## src/rtl/awmf_beam_word_feeder.sv

```systemverilog
// awmf_beam_word_feeder
// Loads one beam frame (WORDS_PER_FRAME x 32-bit words) from the beam-code RAM
// into the write ports of the selected AWMF-0165 chain groups on a single
// command. Runs in the write-side clock domain of the group write buffers.
//
// Ports
//   clk, rst_n      : clock, asynchronous active-low reset
//   cmd_valid/ready : beam-load handshake; ready only while idle
//   cmd_beam_idx    : beam index, cmd_group_mask : groups to load
//   grp_busy        : per-group busy; gates the start of a frame only
//   ram_rd_en/addr  : beam RAM read strobe and word address {idx, word}
//   ram_rd_data     : RAM data, valid RD_LAT cycles after ram_rd_en
//   wr_en/wr_data   : per-group write enable, broadcast write data
//   done            : one-cycle pulse at the end of every command
//   err_empty_mask  : pulses with done when the command mask was zero
//   frame_cnt       : completed (non-empty) frames, wraps at 16 bits

// One write-enable flop per chain group.
module awmf_wr_lane (
    input  logic clk,
    input  logic rst_n,
    input  logic load,
    input  logic sel,
    output logic en
);
    always_ff @(posedge clk or negedge rst_n) begin
        if (!rst_n) en <= 1'b0;
        else        en <= load & sel;
    end
endmodule

module awmf_beam_word_feeder #(
    parameter int NUM_GROUPS      = 5,
    parameter int WORDS_PER_FRAME = 8,
    parameter int IDX_W           = 7,
    parameter int RD_LAT          = 2
) (
    input  logic                  clk,
    input  logic                  rst_n,
    input  logic                  cmd_valid,
    output logic                  cmd_ready,
    input  logic [IDX_W-1:0]      cmd_beam_idx,
    input  logic [NUM_GROUPS-1:0] cmd_group_mask,
    input  logic [NUM_GROUPS-1:0] grp_busy,
    output logic                  ram_rd_en,
    output logic [IDX_W+2:0]      ram_rd_addr,
    input  logic [31:0]           ram_rd_data,
    output logic [NUM_GROUPS-1:0] wr_en,
    output logic [31:0]           wr_data,
    output logic                  done,
    output logic                  err_empty_mask,
    output logic [15:0]           frame_cnt
);
    localparam int WK_W = 3;
    localparam logic [WK_W-1:0] LAST_WORD = WK_W'(WORDS_PER_FRAME - 1);

    typedef enum logic [2:0] {
        S_IDLE, S_WAIT_GRP, S_READ, S_DRAIN, S_DONE
    } state_t;

    state_t                  state, state_nxt;
    logic                    rst_done;   // holds cmd_ready low for the first cycle out of reset
    logic [IDX_W-1:0]        idx_q;
    logic [NUM_GROUPS-1:0]   mask_q;
    logic [WK_W-1:0]         word_k;
    logic [RD_LAT:1]         vld_pipe;   // vld_pipe[i]: a read issued i cycles ago
    logic                    accept;

    assign accept      = cmd_valid && cmd_ready;
    assign ram_rd_addr = {idx_q, word_k};

    always_ff @(posedge clk or negedge rst_n) begin
        if (!rst_n) begin
            state     <= S_IDLE;
            rst_done  <= 1'b0;
            idx_q     <= '0;
            mask_q    <= '0;
            word_k    <= '0;
            vld_pipe  <= '0;
            wr_data   <= '0;
            frame_cnt <= '0;
        end else begin
            state    <= state_nxt;
            rst_done <= 1'b1;
            if (accept) begin
                idx_q  <= cmd_beam_idx;
                mask_q <= cmd_group_mask;
                word_k <= '0;
            end else if (state == S_READ) begin
                word_k <= word_k + 1'b1;
            end
            vld_pipe[1] <= ram_rd_en;
            for (int i = 2; i <= RD_LAT; i++) vld_pipe[i] <= vld_pipe[i-1];
            // wr_data only moves with returned data so it holds between frames
            if (vld_pipe[RD_LAT]) wr_data <= ram_rd_data;
            if (state == S_DONE && mask_q != '0) frame_cnt <= frame_cnt + 1'b1;
        end
    end

    always_comb begin
        state_nxt      = state;
        cmd_ready      = 1'b0;
        ram_rd_en      = 1'b0;
        done           = 1'b0;
        err_empty_mask = 1'b0;
        case (state)
            S_IDLE: begin
                cmd_ready = rst_done;
                if (accept) state_nxt = (cmd_group_mask == '0) ? S_DONE : S_WAIT_GRP;
            end
            S_WAIT_GRP: begin
                // busy on unselected groups is irrelevant
                if ((grp_busy & mask_q) == '0) state_nxt = S_READ;
            end
            S_READ: begin
                ram_rd_en = 1'b1;
                if (word_k == LAST_WORD) state_nxt = S_DRAIN;
            end
            S_DRAIN: begin
                // pipe empty means the last word is on wr_en this cycle
                if (vld_pipe == '0) state_nxt = S_DONE;
            end
            S_DONE: begin
                done           = 1'b1;
                err_empty_mask = (mask_q == '0);
                state_nxt      = S_IDLE;
            end
            default: state_nxt = S_IDLE;
        endcase
    end

    for (genvar g = 0; g < NUM_GROUPS; g++) begin : g_lane
        awmf_wr_lane u_lane (
            .clk  (clk),
            .rst_n(rst_n),
            .load (vld_pipe[RD_LAT]),
            .sel  (mask_q[g]),
            .en   (wr_en[g])
        );
    end
endmodule
```

## config.mk

```make
export PLATFORM = ihp-sg13g2
export DESIGN_NAME = awmf_beam_word_feeder
export DESIGN_NICKNAME = d
export VERILOG_FILES = /design/src/rtl/awmf_beam_word_feeder.sv
export SDC_FILE = /design/constraint.sdc
export NUM_CORES = 1
export LEC_CHECK = 0
export ABC_AREA = 1
export ABC_CLOCK_PERIOD_IN_PS = 1660
export BUFFER_PORTS_ARGS = -buffer_cell sg13g2_buf_2
export CAP_MARGIN = 25
export CORE_UTILIZATION = 49
export CTS_BUF_LIST = sg13g2_buf_16
export CTS_CLUSTER_SIZE = 8
export DETAILED_ROUTE_END_ITERATION = 8
export PLACE_DENSITY = 0.76
export SLEW_MARGIN = 20
export SYNTH_ARGS = -nofsm -noshare
export SYNTH_HDL_FRONTEND = slang
export SYNTH_SLANG_ARGS = --single-unit
```

## constraint.sdc

```tcl
create_clock -name clk -period 1.66 [get_ports clk]
set_input_delay 0.332 -clock clk [delete_from_list [all_inputs] [get_ports clk]]
set_output_delay 0.332 -clock clk [all_outputs]
set_load 0.05 [all_outputs]
```

Yosys cells after proc, flatten, opt, wreduce, memory -nomap -nowiden
Cells that the tools add are included.

Register bits after elaboration: 74. Bits of input ports: 52. Output and inout port bits: 67. Word-level logic and storage cells: 52.

Add/subtract/negate cells: 2. Eq/ne operators: 9. Multiplexer cells: 12. Bitwise operators: 6. Reductions and logical operators: 10.

Operators by type and width (number): $mux W3 (7); $add A16 B1 Y16 const B (1); $logic_not A5 Y1 (3); $pmux W3 S4 (1); $eq A3 B2 Y1 const B (2); $eq A3 B3 Y1 const B (2); $ne A2 B2 Y1 const B (3); $and A1 B1 Y1 (5); $and A5 B5 Y5 (1); $reduce_bool A5 Y1 (1); $mux W1 (4); $reduce_and A4 Y1 (1); $add A3 B1 Y3 const B (1); $eq A3 B1 Y1 const B (1); $logic_not A3 Y1 (1); $logic_and A1 B1 Y1 (2); $logic_not A2 Y1 (1); $ne A2 B1 Y1 const B (1); $reduce_bool A2 Y1 (1).

Depth between registers and ports, before layout
Gate-level depths: netlist (run 1).

Depth after elaboration: 5. Depth in mapped cells: 11.

Modules after synthesis
From an unflattened synthesis (run 1), not the netlist that was laid out.

Cell total of the unflattened synthesis: 231. Area, all modules: 5412.4 um^2.

By module, submodules not included: awmf_beam_word_feeder (times used 1, cells an instance 216, area an instance 5076.7 um^2); awmf_wr_lane (times used 5, cells an instance 3, area an instance 67.1 um^2).

Least setup slack after synthesis (run 1)
Ideal clock, no wire load.

Path type: register -> register. Start point: register state[2]. End point: register frame_cnt[15]. Arrival: 1523 ps. Required time: 1531 ps. Path slack: 7 ps. Stages on the path, launching flop included: 9. Path buffers: 0. Clock period less this slack: 1653 ps. Cells stage by stage: dfrbpq_1 > inv_4 > nor3_2 > nand2_2 > nor3_2 > nand4_1 > nor3_2 > nand4_1 > xnor2_1.

Longest elaborated chain between the ends: 2.

Ends and longest elaborated chain: from (decl) (line 61) `state_t state, state_nxt;`; from (signal assigned) (line 83) `state <= state_nxt;`; $eq A3 B3 Y1 (line 96) `if (state == S_DONE && mask_q != '0) frame_cnt <= frame_cnt + 1'b1;`; $logic_and A1 B1 Y1 (line 96); to (signal assigned) (line 96); to (decl) (line 52) `output logic [15:0] frame_cnt`.

No other way between the ends. A chain may end at the register's enable or synchronous reset.

Final worst setup path (run 1)
Ends and elaborated chain as after synthesis.

==> results of run 1 <==
-- area by class of cell --
type | count | area, um^2 | share of cell area [%]
repair buffers | 140 | 1230 | 16.4
flip-flops and latches | 74 | 3630 | 48.3
clock inverters | 6 | 32.7 | 0.435
multi-input cells | 137 | 1660 | 22.1
inverters | 31 | 174 | 2.32
clock buffers | 17 | 771 | 10.3
tie cells | 1 | 7.26 | 0.0968
-- per-layer routing --
layer	wire length [um]	up-vias	global-route usage, %
Metal5	0	-	0
Metal4	47	0	0
Metal3	4770	14	11.6
Metal2	5810	949	18.8
Metal1	-	1196	-
-- cell usage in the layout, fill, tap and decap left out, types with 5 or more instances in the layout --
cell type  instances
buf_2            120
inv_1             36
buf_16            17
nand4_1            5
mux2_1            41
nor3_1             8
xnor2_1            8
nor2b_1            6
o21ai_1           10
nand2_1           28
buf_1             20
a21oi_1            7
nor2_1             9
dfrbpq_1          74
-- metrics by stage --
step                setup slack, ns  instances  hold WS [ns]  util, %
detailed placement            0.246        383         0.206     62.1
global placement              0.326        383         0.195     62.1
CTS                           0.243        406         0.214     69.6
global route                 0.0880        406         0.228     69.6
floorplan                   0.00743        253         0.195        -
finish                        0.248        406         0.215     69.6
-- registers in the layout, indices dropped and copies added, names as in the netlist --
| signal | count |
|---|---|
| frame_cnt | 16 |
| rst_done | 1 |
| vld_pipe | 2 |
| g_lane.u_lane.en | 5 |
| wr_data | 32 |
| mask_q | 5 |
| idx_q | 7 |
| state | 3 |
| word_k | 3 |
-- power by group --
part           internal [uW]  switching [uW]  total [uW]
combinational            802            1480        2290
clock                   1490             573        2060
sequential              3350             267        3610
-- critical path: cells and delay by family, from the launching register on --
family	cells	cell delay [ns]
AND/OR/NAND/NOR	6	0.90
flip-flops	1	0.24
XOR/XNOR	1	0.11
buffers and inverters	1	0.04
-- kinds of logic (layout without fill, tap and decap cells) --
| family | Yosys count | in the layout | synth area share (%) |
|---|---|---|---|
| other | 1 | 1 | 0.131 |
| AO/OA/AOI/OAI | 18 | 18 | 3.05 |
| buffers and inverters | 41 | 194 | 4.46 |
| AND/OR/NAND/NOR | 68 | 68 | 10.8 |
| XOR/XNOR | 10 | 10 | 2.62 |
| flip-flops | 74 | 74 | 65.5 |
| multiplexers | 41 | 41 | 13.4 |
-- worst max path at each step --
stage / startpoint / to / slack, ns / cells after the start
after CTS: state[1] / ram_rd_en / 0.24 / 3
after global placement: state[2] / frame_cnt[15] / 0.33 / 8
after floorplan: state[2] / frame_cnt[15] / 0.007 / 8
after global routing: state[2] / frame_cnt[15] / 0.09 / 8
final: state[2] / frame_cnt[15] / 0.25 / 8
after detailed placement: state[2] / frame_cnt[15] / 0.25 / 8
==> results.toml, run 1 <==
[status]
status = "finished, violations left"
violations = "fanout limit"

[routing]
ant_nets = 0
drc_errors = 0
via_per_inst = 5.32
wirelength_um = 10600
firstDrtPassIters = 4
vias = 2159
drt_iter0_drc = 138
routedWlPerCell_um = 26.2

[cts]
cts_tree = "built"
cts_htree_levels = 4
cts_setup_buffers = 0
clkTransAtPathRegs_ns = 0.02
ctsResizeCount = 0
cts_hold_buffers = 0
cts.sinks = 74
clk_path_buf_depth = 2
root_buffer = "buf_16"
clk_latency_ns = 0.21
cts_buffers = 17

[timing]
rsz0062_at_grt = "false"
finalSetupViolCount = 0
worst_pin_slew_ns = 0.425
period_needed_ns = 1.41
final_hold_viol_count = 0
drv_fanout = 1
final.setup.tns_ns = 0
clock_skew_ns = 0.00278
slew_headroom_pct = 83.0
fmax_mhz = 708
finalCritPeriodShare_pct = 85.1
slew_violations = 0

[global_routing]
antenna_found_initial = 0
grt_pass1_vias = 2392
grtUsageTotal_pct = 7.40
grt.overflow.total = 0
grt_pass1_wl_um = 16100
grt_start_max_net_pins = 17

[yosys]
ys_ff_latch = 74
synth_fp_nets = 305
synthTopCellsByArea = "dfrbpq_1 65%, mux2_1 13%, nand2_1 3.7%"
synth_area_mm2 = 0.00554
ys.flop_type = "dfrbpq_1"
syn_inst = 253
netlist_top_cells_count = "74 x dfrbpq_1, 41 x mux2_1, 30 x inv_1"
yosysSeqAreaShare_pct = 65.5
synth_top_area_cell = "dfrbpq_1"
synth_cell_types = 22
synth_area_per_cell_um2 = 21.9
ys.warnings.count = 1
synth.most_common_cell = "dfrbpq_1"
synth_top_area_share_pct = 65.5

[critical_path]
cp-end-kind = "flop"
critPathLaunchType = "flop"
r2r_cells = 8
path_max_fanout = 6
arrival_ns = 1.50
crit_path_top_delay_cell = "dfrbpq_1"
path_cells = "inv_4 -> nor3_2 -> nand2_2 -> nor3_2 -> nand4_1 -> nor3_2 -> nand4_1 -> xnor2_1"
critPathMaxStageDelay_ns = 0.24
critPathKind = "reg2reg"
crit-reg2reg-launch = "state[2]"
crit_required_ns = 1.75
r2r_slack_ns = 0.25
r2r-end = "frame_cnt[15]"
crit_top_cell = "nor3_2"

[floorplanning]
fp.dieW_um = 141
rows = 27
io_pins = 119
core_mm2 = 0.0108
start_util_pct = 51.4
taps = 0
die-area_mm2 = 0.0200
die_h_um = 141

[min_path]
hold_depth = 0
worst_hold_path.endpoint = "vld_pipe[2]"
hold_start = "vld_pipe[1]"
hold_class = "reg2reg"

[cells_and_area]
nets = 454
syn2layout_area_growth_pct = 35.5
fillerInstances = 480
finalInstanceArea_mm2 = 0.00750
drive_gt1_share_pct = 35.2
diodes = 0

[pwr]
power_leakage_uw = 0.266
total_power_uw = 7960
ir_worst_vdd_uv = 7130
p_per_area_mw_per_mm2 = 1060

[placed_design]
numPortBuffers = 118
hpwl_um = 8670
routabilityCongestion = 0.523
placed_area_mm2 = 0.00670

[job]
drv_cap = 0
Note: power is estimated with default switching activity, not from simulation.
==> inputs of run 2 (changes only) <==
ABC_AREA = 0   (was 1)
==> results.toml, run 2 <==
[floorplanning]
start_util_pct = 51.7
die-area_mm2 = 0.0202
core_mm2 = 0.0109
io_pins = 119
fp.dieW_um = 142
die_h_um = 142
taps = 0
rows = 27

[global_routing]
grt_pass1_vias = 2393
grt_start_max_net_pins = 17
antenna_found_initial = 0
grt_pass1_wl_um = 16500
grtUsageTotal_pct = 7.45
grt.overflow.total = 0
metal4_usage_pct = 0
grt_busiest_layer = "Metal2"
metal3_usage_pct = 13.1
grt_util_metal2_pct = 17.1

[cts]
cts_htree_levels = 4
cts_tree = "built"
cts_buffers = 17
clk_path_buf_depth = 2
ctsResizeCount = 0
clkTransAtPathRegs_ns = 0.02
cts.sinks = 74
clk_latency_ns = 0.21
root_buffer = "buf_16"
cts_hold_buffers = 0
cts_setup_buffers = 0

[cells_and_area]
final_common_cell = "buf_2"
largest-register = "wr_data"
largest_reg_flops = 32
nets = 427
seq_area_mm2 = 0.00363
final_cell_mix = "120 x buf_2, 74 x dfrbpq_1, 40 x mux2_1, 22 x buf_1, 17 x buf_16"
drive_gt1_share_pct = 38.8
multi_input_area_mm2 = 0.00180
fillerInstances = 474
syn2layout_area_growth_pct = 33.7
reg_top3 = "wr_data x32, frame_cnt x16, idx_q x7"
diodes = 0

[critical_path]
critPathKind = "reg2out"
cp-end-kind = "output port"
r2r_slack_ns = 0.42
path_max_fanout = 5
r2r-end = "frame_cnt[12]"
critPathLaunchType = "flop"
crit_required_ns = 1.33
crit_end = "err_empty_mask"
cp-startpoint = "mask_q[4]"
r2r_cells = 5
crit-reg2reg-launch = "frame_cnt[0]"
arrival_ns = 1.07

[timing]
clock_skew_ns = 0.0141
worst_pin_slew_ns = 0.406
drv_fanout = 1
final_hold_viol_count = 0
finalSetupViolCount = 0
final.setup.tns_ns = 0
fmax_mhz = 715
rsz0062_at_grt = "false"
setup_ws_ns = 0.262
slew_violations = 0
hold-worst-slack_ns = 0.198
period_needed_ns = 1.40
slew_headroom_pct = 83.8
finalCritPeriodShare_pct = 84.2

[pwr]
total_power_uw = 7970
ir_worst_vdd_uv = 13000
switching_share_pct = 28.9
p_int_uw = 5670
seqPwrFrac_pct = 45.3
power_frac_comb_pct = 28.8
switchingPower_uw = 2300
power_leakage_uw = 0.275
p_per_area_mw_per_mm2 = 1060
clock_power_share_pct = 25.8

[yosys]
synth_fp_nets = 281
ys_ff_latch = 74
syn_inst = 229
synth_cell_types = 30
synthTopCellsByArea = "dfrbpq_1 64%, mux2_1 13%, xor2_1 2.8%"
ys.flop_type = "dfrbpq_1"
synth.most_common_cell = "dfrbpq_1"
synth_area_mm2 = 0.00562
netlist_top_cells_count = "74 x dfrbpq_1, 40 x mux2_1, 11 x and2_1, 11 x xor2_1, 10 x nand3_1"
synth_top_area_cell = "dfrbpq_1"
synth_top_area_share_pct = 64.5
ys.warnings.count = 1
yosysSeqAreaShare_pct = 64.5
synth_area_per_cell_um2 = 24.5

[routing]
drc_errors = 0
wirelength_um = 10800
wl_metal2_um = 5240
vias = 2154
via_per_inst = 5.68
firstDrtPassIters = 4
ant_nets = 0
dr_wl_metal4_um = 56
routedWlPerCell_um = 28.4
drt_iter0_drc = 81
metal3_length_um = 5470

[placed_design]
post-place-ws_ns = 0.415
hpwl_um = 8590
routabilityCongestion = 0.559
numPortBuffers = 118

[min_path]
hold_class = "reg2reg"
hold_start = "vld_pipe[1]"

[job]
drv_cap = 0

[status]
status = "finished, violations left"
violations = "fanout limit"
-- run 2: worst max-delay path: stages, from the launching register on --
cell and delay (ns):
dfrbpq_1 0.21, or2_1 0.14, or4_1 0.23, nor2_1 0.10, buf_2 0.17
-- run 2: cell type report --
type / instances / area share, %
Inverter: 5 / 0.362
Clock buffer: 17 / 10.3
Clock inverter: 6 / 0.435
Sequential cell: 74 / 48.2
Multi-Input combinational cell: 134 / 24.0
Tie cell: 1 / 0.0966
Timing Repair Buffer: 142 / 16.6
-- run 2: power groups by stage --
| stage | clock network (uW) | logic (uW) | registers (uW) |
|---|---|---|---|
| after global placement | 0 | 2280 | 3610 |
| after CTS | 2080 | 2320 | 3620 |
| after detailed placement | 0 | 2300 | 3630 |
| after floorplan | 0 | 812 | 4430 |
| final | 2060 | 2300 | 3610 |
| after global routing | 2150 | 2420 | 3680 |
-- run 2: kinds of logic (layout without fill, tap and decap cells) --
| group | Yosys count | after routing | share of synthesized area (%) |
|---|---|---|---|
| XOR/XNOR | 19 | 19 | 4.91 |
| buffers and inverters | 20 | 170 | 3.32 |
| AND/OR/NAND/NOR | 63 | 63 | 11.4 |
| flip-flops | 74 | 74 | 64.5 |
| multiplexers | 44 | 44 | 14.3 |
| other | 1 | 1 | 0.129 |
| AO/OA/AOI/OAI | 8 | 8 | 1.45 |
-- run 2: worst min-delay path by stage --
stage                       end  slack (ns)  cells after the start
floorplan           vld_pipe[2]        0.19                      0
global placement    vld_pipe[2]        0.20                      0
detailed placement  vld_pipe[2]        0.20                      0
CTS                 vld_pipe[2]        0.20                      0
global route        vld_pipe[2]        0.20                      0
finish              vld_pipe[2]        0.20                      0
-- run 2: layer usage --
layer,share of wire (%),vias to the layer above
Metal5,0,-
Metal4,0.52,0
Metal3,51,14
Metal2,49,975
Metal1,-,1165
-- run 2: per-stage QoR --
stage | util (%) | instance area, um^2 | instances
global placement | 61.7 | 6710 | 356
detailed placement | 61.7 | 6710 | 356
finish | 69.1 | 7510 | 379
global route | 69.1 | 7510 | 379
CTS | 69.1 | 7510 | 379
floorplan | - | 5620 | 229
==> inputs of run 3 (changes only) <==
ABC_CLOCK_PERIOD_IN_PS = 1200   (was 1660)
CORE_UTILIZATION = 45   (was 49)
PLACE_DENSITY = 0.73   (was 0.76)
clock period = 1.2 ns   (was 1.66 ns; I/O delays follow)
==> results.toml, run 3 (synthesis gave the netlist of run 2 again) <==
[status]
status = "finished, violations left"
violations = "fanout limit"

[critical_path]
path_cells = "nor2_2 -> nand2_2 -> inv_2 -> buf_4"
crit_path_top_delay_cell = "dfrbpq_1"
critPathLaunchType = "flop"
cp-startpoint = "state[0]"
r2r_slack_ns = 0.08
crit_family = "flip-flops"
critPathMaxStageDelay_ns = 0.24
crit_cells = 4
crit_end = "done"
path_max_fanout = 7
critPathBufInv = 2
critPathKind = "reg2out"
r2r-end = "frame_cnt[15]"
arrival_ns = 0.91
cp-end-kind = "output port"
crit_required_ns = 0.96
r2r_cells = 5
crit-reg2reg-launch = "frame_cnt[3]"

[cells_and_area]
final_cell_mix = "121 x buf_2, 72 x dfrbpq_1, 40 x mux2_1, 33 x buf_1, 17 x buf_16"
drive_gt1_share_pct = 41.8
largest-register = "wr_data"
largest_reg_flops = 32
diodes = 0
reg_top3 = "wr_data x32, frame_cnt x16, idx_q x7"
final_common_cell = "buf_2"
syn2layout_area_growth_pct = 38.7
nets = 445
finalInstanceArea_mm2 = 0.00780

[pwr]
power_leakage_uw = 0.344
total_power_uw = 11100
ir_worst_vdd_uv = 11200
p_per_area_mw_per_mm2 = 1430

[floorplanning]
taps = 0
die_h_um = 147
rows = 29
start_util_pct = 46.0
fp.dieW_um = 147
core_mm2 = 0.0122
io_pins = 119
die-area_mm2 = 0.0215

[timing]
drv_fanout = 1
slew_violations = 0
slew_headroom_pct = 91.2
worst_pin_slew_ns = 0.219
fmax_mhz = 873
finalCritPeriodShare_pct = 95.5
finalSetupViolCount = 0
period_needed_ns = 1.15
rsz0062_at_grt = "true"
clock_skew_ns = 0.00378
final_hold_viol_count = 0

[routing]
via_per_inst = 5.53
wirelength_um = 11300
vias = 2195
wl_metal2_um = 5960
drc_errors = 0
drt_iter0_drc = 124
top_layer_used = "Metal4"
metal3_length_um = 5110
routedWlPerCell_um = 28.3
ant_nets = 0
firstDrtPassIters = 4
dr_wl_metal4_um = 190

[min_path]
hold_class = "in2reg"

[placed_design]
routabilityCongestion = 0.538
hpwl_um = 8640
placed_area_mm2 = 0.00682
numPortBuffers = 118

[global_routing]
grt.overflow.total = 0
grt_pass1_wl_um = 16900
antenna_found_initial = 0
grt_start_max_net_pins = 17
grtUsageTotal_pct = 7.19
grt_pass1_vias = 2404

[cts]
cts_buffers = 17
cts.sinks = 74
cts_htree_levels = 4
clkTransAtPathRegs_ns = 0.02
clk_latency_ns = 0.21
root_buffer = "buf_16"
clk_path_buf_depth = 2
cts_tree = "built"

[job]
drv_cap = 0
-- run 3: cell types whose count changed in the layout (fill, tap and decap cells not counted), sizes merged --
cell	before	now
buf	159	177
-- run 3: layout make-up --
class,instances,area (um^2)
timing repair buffer,160,1440
multi-input combinational,134,1890
clock inverter,6,32.7
clock buffer,17,771
inverter,5,29.0
fill,575,4410
tie,1,7.26
sequential,74,3630
-- run 3: metal layers --
layer   vias to the layer above  track usage, %
Metal1                     1199               -
Metal2                      958            18.0
Metal3                       38            11.5
Metal4                        0               0
Metal5                        -               0
-- run 3: what timing repair did --
item	4_1_cts	5_1_grt
pin swaps	3	5
setup buffers	4	5
hold buffers	0	0
resized for setup	8	9
endpoints found under the setup margin	3	21
-- run 3: power by group --
part	internal, uW	total (uW)	switching [uW]
logic	1240	3280	2050
registers	4620	4980	355
clock network	2050	2850	795
-- run 3: how the worst min path moves through the flow --
| stage | from | to | slack (ns) | cells past startpoint |
|---|---|---|---|---|
| after floorplan | vld_pipe[1] | vld_pipe[2] | 0.19 | 0 |
| after detailed placement | vld_pipe[1] | vld_pipe[2] | 0.20 | 0 |
| after CTS | cmd_valid | word_k[0] | 0.19 | 2 |
| after global placement | vld_pipe[1] | vld_pipe[2] | 0.20 | 0 |
| final | cmd_valid | word_k[0] | 0.20 | 2 |
| after global routing | cmd_valid | word_k[0] | 0.18 | 2 |
-- run 3: stage by stage --
| stage | hold slack, ns | setup slack, ns | utilization [%] | instances | setup TNS, ns |
|---|---|---|---|---|---|
| CTS | 0.188 | 0.00184 | 62.9 | 392 | 0 |
| floorplan | 0.194 | 0.00742 | - | 229 | 0 |
| global route | 0.180 | -0.00803 | 63.9 | 397 | -0.0153 |
| detailed placement | 0.199 | 0.0350 | 55.9 | 366 | 0 |
| finish | 0.196 | 0.0543 | 63.9 | 397 | 0 |
| global placement | 0.196 | 0.106 | 55.9 | 366 | 0 |
